==> src/rtl/fifo_wr_arbiter_pkg.sv <==
// ==========================================================================
// fifo_wr_arbiter_pkg : shared state type and width helpers | Rev 1.0
// ==========================================================================
`default_nettype none

package fifo_wr_arbiter_pkg;

  typedef enum logic [0:0] {
    IDLE  = 1'b0,
    GRANT = 1'b1
  } arb_state_e;

  function automatic int clog2(input int value);
    int r;
    int v;
    r = 0;
    v = value - 1;
    while (v > 0) begin
      r++;
      v = v >> 1;
    end
    return r;
  endfunction

  localparam int DEFAULT_NUM_REQ = 4;
  localparam int GRANT_W         = clog2(DEFAULT_NUM_REQ);

endpackage

`default_nettype wire

==> src/rtl/fifo_wr_arbiter_rr_pick.sv <==
// ==========================================================================
// fifo_wr_arbiter_rr_pick : combinational round-robin selector | Rev 1.0
// ==========================================================================
`default_nettype none

module fifo_wr_arbiter_rr_pick #(
  parameter int N = 4,
  parameter int W = 2
) (
  input  logic [N-1:0] i_valid,
  input  logic [W-1:0] i_last,
  output logic         o_found,
  output logic [W-1:0] o_index
);

  function automatic logic [W-1:0] wrap(input int v);
    return W'(v % N);
  endfunction

  // Walk from farthest to nearest so the nearest valid slot after i_last wins.
  always_comb begin
    o_found = 1'b0;
    o_index = '0;
    for (int k = N; k >= 1; k--) begin
      if (i_valid[wrap(int'(i_last) + k)]) begin
        o_found = 1'b1;
        o_index = wrap(int'(i_last) + k);
      end
    end
  end

endmodule

`default_nettype wire

==> src/rtl/fifo_wr_arbiter.sv <==
// ==========================================================================
// fifo_wr_arbiter : round-robin burst arbiter for one shared fifo write port
// Optional per-requester beat counters: FIFO_ARB_STATS_EN | Rev 1.0
// ==========================================================================
`default_nettype none

module fifo_wr_arbiter
  import fifo_wr_arbiter_pkg::*;
#(
  parameter int WIDTH     = 8,
  parameter int NUM_REQ   = 4,
  parameter int MAX_BURST = 4,
  localparam int SEL_W    = clog2(NUM_REQ)
) (
  input  logic                     clk,
  input  logic                     rst,
  input  logic [NUM_REQ-1:0]       req_valid,
  input  logic [NUM_REQ*WIDTH-1:0] req_data,
  output logic [NUM_REQ-1:0]       req_ready,
  input  logic                     fifo_full,
  output logic                     fifo_wr_en,
  output logic [WIDTH-1:0]         fifo_din,
  output logic [SEL_W-1:0]         grant_id,
  output logic                     busy
`ifdef FIFO_ARB_STATS_EN
  ,
  output logic [NUM_REQ*16-1:0]    beat_count
`endif
);

  localparam int BC_W = clog2(MAX_BURST) + 1;

  arb_state_e        r_state;
  arb_state_e        w_state_nxt;
  logic [BC_W-1:0]   r_beat_cnt;
  logic              r_wr_en;
  logic [WIDTH-1:0]  r_din;
  logic [SEL_W-1:0]  r_grant_id;

  logic              w_pick_found;
  logic [SEL_W-1:0]  w_pick_idx;
  logic              w_sel_valid;
  logic              w_xfer;
  logic              w_last_beat;

  // r_grant_id doubles as last_grant: it only changes when a new grant is made.
  fifo_wr_arbiter_rr_pick #(
    .N (NUM_REQ),
    .W (SEL_W)
  ) u_rr_pick (
    .i_valid (req_valid),
    .i_last  (r_grant_id),
    .o_found (w_pick_found),
    .o_index (w_pick_idx)
  );

  assign w_sel_valid = req_valid[r_grant_id];
  assign w_xfer      = (r_state == GRANT) && w_sel_valid && !fifo_full;
  assign w_last_beat = (r_beat_cnt == BC_W'(MAX_BURST - 1));

  always_comb begin
    w_state_nxt = r_state;
    req_ready   = '0;
    case (r_state)
      IDLE: begin
        if (w_pick_found) w_state_nxt = GRANT;
      end
      GRANT: begin
        if (w_xfer) req_ready[r_grant_id] = 1'b1;
        if (!w_sel_valid || (w_xfer && w_last_beat)) w_state_nxt = IDLE;
      end
      default: w_state_nxt = IDLE;
    endcase
  end

  always_ff @(posedge clk) begin
    if (rst) begin
      r_state    <= IDLE;
      r_wr_en    <= 1'b0;
      r_din      <= '0;
      r_grant_id <= SEL_W'(NUM_REQ - 1);
      r_beat_cnt <= '0;
    end else begin
      r_state <= w_state_nxt;
      r_wr_en <= w_xfer;
      if (w_xfer) begin
        r_din      <= req_data[int'(r_grant_id)*WIDTH +: WIDTH];
        r_beat_cnt <= r_beat_cnt + BC_W'(1);
      end
      if ((r_state == IDLE) && w_pick_found) begin
        r_grant_id <= w_pick_idx;
        r_beat_cnt <= '0;
      end
    end
  end

  assign fifo_wr_en = r_wr_en;
  assign fifo_din   = r_din;
  assign grant_id   = r_grant_id;
  assign busy       = (r_state == GRANT);

`ifdef FIFO_ARB_STATS_EN
  for (genvar gi = 0; gi < NUM_REQ; gi++) begin : g_stats
    logic [15:0] r_cnt;
    always_ff @(posedge clk) begin
      if (rst) begin
        r_cnt <= '0;
      end else if (w_xfer && (r_grant_id == SEL_W'(gi)) && (r_cnt != 16'hFFFF)) begin
        r_cnt <= r_cnt + 16'd1;
      end
    end
    assign beat_count[gi*16 +: 16] = r_cnt;
  end
`endif

endmodule

`default_nettype wire
==> config.mk <==
export PLATFORM = ihp-sg13g2
export DESIGN_NAME = fifo_wr_arbiter
export DESIGN_NICKNAME = d
export VERILOG_FILES = /design/src/rtl/fifo_wr_arbiter_pkg.sv /design/src/rtl/fifo_wr_arbiter_rr_pick.sv /design/src/rtl/fifo_wr_arbiter.sv
export SDC_FILE = /design/constraint.sdc
export NUM_CORES = 1
export LEC_CHECK = 0
export ABC_AREA = 1
export BUFFER_PORTS_ARGS = -buffer_cell sg13g2_buf_2
export CORE_MARGIN = 20
export CORE_UTILIZATION = 48
export DETAILED_ROUTE_END_ITERATION = 8
export PLACE_DENSITY = 0.78
export RECOVER_POWER = 50
export SYNTH_ARGS = -nofsm -noshare
export SYNTH_HDL_FRONTEND = slang
export SYNTH_SLANG_ARGS = --single-unit
==> constraint.sdc <==
create_clock -name clk -period 1.02 [get_ports clk]
set_input_delay 0.051 -clock clk [delete_from_list [all_inputs] [get_ports clk]]
set_output_delay 0.051 -clock clk [all_outputs]
set_load 0.05 [all_outputs]
==> results of run 1 <==
-- through the flow --
| step | area, um2 | util (%) |
|---|---|---|
| final | 2840 | 80.9 |
| after global routing | 2840 | 80.9 |
| after CTS | 2800 | 79.7 |
| after detailed placement | 2590 | 73.9 |
| after global placement | 2590 | 73.9 |
| after floorplan | 2000 | - |
-- area by class of cell --
cell class	instances	area share, %
multi-input combinational	106	35.0
tie	15	3.83
sequential	15	26.0
inverter	15	3.19
timing repair buffer	85	29.9
clock inverter	1	0.192
clock buffer	6	1.85
-- worst max path at each step --
stage | cells past startpoint | to | slack, ns | from
6_report | 7 | req_ready[0] | -0.08 | grant_id[0]
5_1_grt | 7 | req_ready[0] | -0.17 | grant_id[0]
4_1_cts | 7 | req_ready[0] | -0.04 | grant_id[0]
3_5_place_dp | 7 | r_beat_cnt[1] | -0.004 | grant_id[0]
3_3_place_gp | 7 | r_beat_cnt[0] | 0.04 | grant_id[0]
2_1_floorplan | 8 | fifo_din[5] | -0.006 | grant_id[0]
-- tightest hold or removal path: cells and delay by family --
family,cells,cell delay (ns)
AND/OR/NAND/NOR,2,0.13
AO/OA/AOI/OAI,1,0.05
buffers and inverters,1,0.05
-- synth_stat cells, drive strengths merged --
master	count	area share (%)
nand2	23	9.3
nand3	18	8.8
nor2	18	7.6
a22oi	16	9.3
dfrbpq	15	39
inv	15	4.7
nor2b	10	4.9
o21ai	9	4.4
a21oi	5	2.4
buf	5	4.2
xnor2	2	1.6
xor2	2	1.6
and2	1	0.49
nand2b	1	0.49
nand4	1	0.58
tiehi	1	0.39
-- timing repair --
action,CTS,global route
pin swaps,2,4
gates resized for setup,14,8
hold buffers,1,0
setup buffers,8,4
endpoints found under the setup margin,8,18
hold endpoints to repair,1,0
-- layer usage --
layer | GRT usage [%] | part of all wire [%] | up-vias
Metal4 | 0 | 7.9 | 2
Metal5 | 0 | 0.13 | -
Metal1 | - | - | 673
Metal3 | 10.9 | 41 | 76
Metal2 | 19.3 | 51 | 561
-- state kept, by name (all words and copies together) (netlist names) --
signal      count
grant_id        2
fifo_din        8
r_beat_cnt      3
busy            1
fifo_wr_en      1
-- power by group --
group | total [mW] | switching [mW] | internal [mW]
sequential | 1.04 | 0.0766 | 0.967
combinational | 1.58 | 0.927 | 0.652
clock | 0.249 | 0.138 | 0.111
-- cells by family (layout without fill, tap and decap cells) --
kind of cell	count (synthesis)	count (layout)	share of synthesized area [%]
flops	15	15	39.4
xor+xnor	4	4	3.11
other cells	1	15	0.389
compound gates	30	30	16.1
buf+inv	20	107	8.86
simple gates	72	72	32.1
==> results.toml, run 1 <==
[finish]
finalNonFillerCells = 243
multi_input_area_um2 = 994
antenna_cells = 0
fin_nets = 282
final_common_cell = "buf_2"
regArea_um2 = 738
drive_above_1_share_pct = 34.6
area_delta_synth_final_pct = 52.2
fillers = 162
layout_common_cells = "buf_2, buf_1, nand3_1"

[critical_path]
cp_top_family = "buffers and inverters"
path_cells = "buf_2 > nand2_2 > nand3_1 > nand3_1 > buf_2 > nor2_2 > buf_8"
rr_endpoint = "fifo_din[4]"
reg2reg_depth = 9
worst-path-buf-inv = 3
worst_ep_arrival_time_ns = 1.05
slowest_delay_ns = 0.23
cp-end-kind = "primary output"
rrSetupSlack_ns = -0.07
worstPathRequired_ns = 0.97
cp-start-kind = "flip-flop"
crit_type = "reg -> out"
timing.rr.start = "grant_id[0]"
crit_slowest_cell = "dfrbpq_2"
crit_fanout = 5

[yosys]
postSynthCellCount = 142
synth_seq_area_share_pct = 39.4
ys_ff_latch = 15
syn_area_um2 = 1870
yosys_warnings = 1
yosysUniqueCellTypes = 22
syn_avg_cell_area_um2 = 13.1

[placement]
dpl.cell_count = 225
post-place-ws_ns = -0.00407
io_buffer_count = 54
dp_hpwl_um = 4340
gp_congestion = 0.623

[timing]
drv_fanout = 0
setup_viol = 12
finalCriticalPeriod_ns = 1.10
slew_violations = 0
final.setup.tns_ns = -0.382
setup_ws_ns = -0.0788
relSlewSlack_pct = 90.8
worst_pin_slew_ns = 0.230
rsz0062_at_grt = "yes"
hold_viol_final = 0
fin_crit_sh_pct = 108
worst_hold_slack_ns = 0.150
clock.fmax_ghz = 0.910
fin_skew_ns = 0.0179

[drt]
final_antenna_net_count = 0
drt-metal2-wl_um = 2770
routed-wl-metal4_um = 429
wl_metal3_um = 2250
wire_per_inst_um = 22.5
via_per_inst = 5.40
drcViolationCount = 0
drtIter0Drc = 113
via_count = 1312
wirelength_um = 5460
dr.pass1.iters = 4

[pwr]
power.leakage_nw = 61.6
power.density_nw_per_um2 = 1010
fin_total_pwr_mw = 2.87
ir_worst_vdd_mv = 10.2

[clock_tree]
clock_latency_ns = 0.19
cts_buffers = 5
cts_root_buf = "buf_2"
clk_path_buf_depth = 2
clock-sinks = 15
cts_tree = "done"
htreeDepth = 2
cts.clk_slew.worst_paths_ns = 0.07

[floorplanning]
core-area_um2 = 3510
boundaryPins = 55
start_util_pct = 53.1
die_area_um2 = 10500
rows = 15
dieHeight_um = 102
die_w_um = 102
taps = 0

[global_route]
antenna_found_initial = 0
grt-ovfl-total = 0
first_global_vias = 1240
track_usage_pct = 7.27
grt_start_max_net_pins = 9
grt_pass1_wl_um = 8210

[worst_hold_path]
whs_endpoint = "fifo_din[3]"
hp-class = "in -> reg"
min_path_cells = 4
min_from = "req_data[11]"

[flow_run]
drv_cap = 0

[status]
outcome = "complete, but fails checks"
violations = "setup timing"
(Power assumes the default switching activity.)
==> inputs of run 2 (changes only) <==
--- a/config.mk
+++ b/config.mk
@@ -8,10 +8,11 @@
 export ABC_AREA = 1
 export BUFFER_PORTS_ARGS = -buffer_cell sg13g2_buf_2
 export CORE_MARGIN = 20
-export CORE_UTILIZATION = 48
+export CORE_UTILIZATION = 50
 export DETAILED_ROUTE_END_ITERATION = 8
 export PLACE_DENSITY = 0.78
 export RECOVER_POWER = 50
 export SYNTH_ARGS = -nofsm -noshare
 export SYNTH_HDL_FRONTEND = slang
+export SYNTH_HIERARCHICAL = 1
 export SYNTH_SLANG_ARGS = --single-unit
==> run 2 against run 1 <==
  * The flow still finishes with violations (setup timing)
  * First-iteration DRC count is 33% lower
  * Synthesized area is 17% higher
  * Critical path depth is 5 higher
  * Synthesized cell count grew 37%
  * Worst setup slack worse by 0.087 ns
  * Utilization increased by 6.3 points
  * Sequential power hardly changed
  * Clock-buffer cell count up 1
  * Die area is 7.6% higher
  * Largest power group unchanged
==> results.toml, run 2 <==
[yosys]
yosys_warnings = 4
synth_most_common_cell = "nand2_1"
ys_ff_latch = 15
syn_area_um2 = 2190
synth_area_leader_cell = "dfrbpq_1"
synth_seq_area_share_pct = 33.6
synth_commonest_cells = "nand2_1, inv_1, nor2_1"
synth_top_area_share_pct = 33.6
postSynthCellCount = 194
synth.area.top_cells = "dfrbpq_1, nand2_1, nor2_1, o21ai_1, inv_1"
syn_avg_cell_area_um2 = 11.3
yosysUniqueCellTypes = 21
synthFlopType = "dfrbpq_1"

[timing]
drv_fanout = 0
fin_skew_ns = 0.0131
rsz0062_at_grt = "yes"
clock.fmax_ghz = 0.843
setup_ws_ns = -0.166
relSlewSlack_pct = 90.2
worst_hold_slack_ns = 0.0548
fin_crit_sh_pct = 116
worst_pin_slew_ns = 0.247
slew_violations = 0
setup_viol = 19
final.setup.tns_ns = -2.48
hold_viol_final = 0
finalCriticalPeriod_ns = 1.19

[global_route]
grt_pass1_wl_um = 9540
track_usage_pct = 7.81
grt_start_max_net_pins = 9
grt-ovfl-total = 0
first_global_vias = 1606
antenna_found_initial = 0

[critical_path]
crit_slowest_cell = "dfrbpq_2"
worstPathRequired_ns = 1.07
cp-start-kind = "flip-flop"
worst_ep_arrival_time_ns = 1.24
crit_type = "reg -> reg"
path_cells = "buf_8 > nor2_2 > nand2_2 > nand2_2 > nor2_2 > nor2b_2 > nand2_2 > buf_2 > buf_8 > buf_16 > nand2b_1 > nor2b_1"
rrSetupSlack_ns = -0.17
cp-end-kind = "flip-flop"
startpoint = "grant_id[0]"
reg2reg_depth = 12
crit_fanout = 6
crit_top_cell = "nand2_2"
rr_endpoint = "fifo_din[4]"
timing.rr.start = "grant_id[0]"
endpoint = "fifo_din[4]"
slowest_delay_ns = 0.22

[finish]
layout_common_cells = "buf_2, nand2_1, buf_1"
finalNonFillerCells = 309
final_common_cell = "buf_2"
fin_nets = 347
layout.cell_area.non_filler_um2 = 3470
area_delta_synth_final_pct = 58.4
largest_register_ffs = 8
drive_above_1_share_pct = 35.6
utilization_pct = 87.1
antenna_cells = 0

[clock_tree]
clk_path_buf_depth = 2
cts_tree = "done"
cts_root_buf = "buf_2"
cts.clk_slew.worst_paths_ns = 0.06
hold_buffers = 0
clock-sinks = 15
htreeDepth = 2
clock_latency_ns = 0.18
cts_buffers = 5

[floorplanning]
die_w_um = 106
core-area_um2 = 3980
boundaryPins = 55
start_util_pct = 55.0
die_area_um2 = 11300
taps = 0
dieHeight_um = 106
rows = 16

[drt]
wirelength_um = 6080
drcViolationCount = 0
via_per_inst = 4.92
via_count = 1521
dr.pass1.iters = 4
drtIter0Drc = 76
wire_per_inst_um = 19.7
final_antenna_net_count = 0

[status]
outcome = "complete, but fails checks"
violations = "setup timing"

[placement]
dp_hpwl_um = 4540
dpl-instance-area_um2 = 3020
gp_congestion = 0.612
post-place-ws_ns = -0.0563
dpl.cell_count = 288
io_buffer_count = 54

[pwr]
power.density_nw_per_um2 = 967
ir_worst_vdd_mv = 18.2
power.leakage_nw = 64.7
fin_total_pwr_mw = 3.35

[flow_run]
drv_cap = 0

[worst_hold_path]
min_from = "rst"
hp-class = "in -> reg"
## run 2: worst max-delay path: cells and delay by family (launching register included)
family,cells,cell delay [ns]
and+or+nand+nor,8,0.50
buffers and inverters,4,0.34
DFF,1,0.22
## run 2: per-layer routing
metal	vias to the layer above	global-route usage [%]	wire length [um]
Metal1	821	-	-
Metal4	0	0	210
Metal5	-	0	0
Metal3	36	13.9	3000
Metal2	664	17.7	2870
## run 2: area by class of cell
class                           count  area, um2
Timing Repair Buffer               95       1050
Tie cell                           15        109
Fill cell                         152        512
Inverter                           24        151
Clock buffer                        7       59.9
Clock inverter                      1       5.44
Multi-Input combinational cell    152       1360
Sequential cell                    15        738
## run 2: kinds of logic after synthesis
logic type      count (synthesis)  synth area share, %
simple gates                  129                 48.7
buf+inv                        26                 7.30
compound gates                 21                 8.79
flops                          15                 33.6
xor+xnor                        2                 1.33
other cells                     1                0.332
## run 2: what timing repair did
action,CTS,global route
resized for setup,27,22
endpoints found under the setup margin,18,19
setup buffers,10,4
pin swaps,7,6
## run 2: worst min-delay path by stage
| stage | slack (ns) | cells after the start | end |
|---|---|---|---|
| after detailed placement | 0.23 | 2 | busy |
| after global routing | 0.05 | 2 | fifo_wr_en |
| after global placement | 0.23 | 2 | busy |
| after CTS | 0.03 | 2 | busy |
| after floorplan | 0.11 | 1 | busy |
| final | 0.05 | 2 | fifo_wr_en |
## run 2: power breakdown
part / total [mW] / internal [mW] / switching (mW)
registers: 1.01 / 0.941 / 0.0661
clock network: 0.262 / 0.122 / 0.141
logic: 2.08 / 0.975 / 1.11
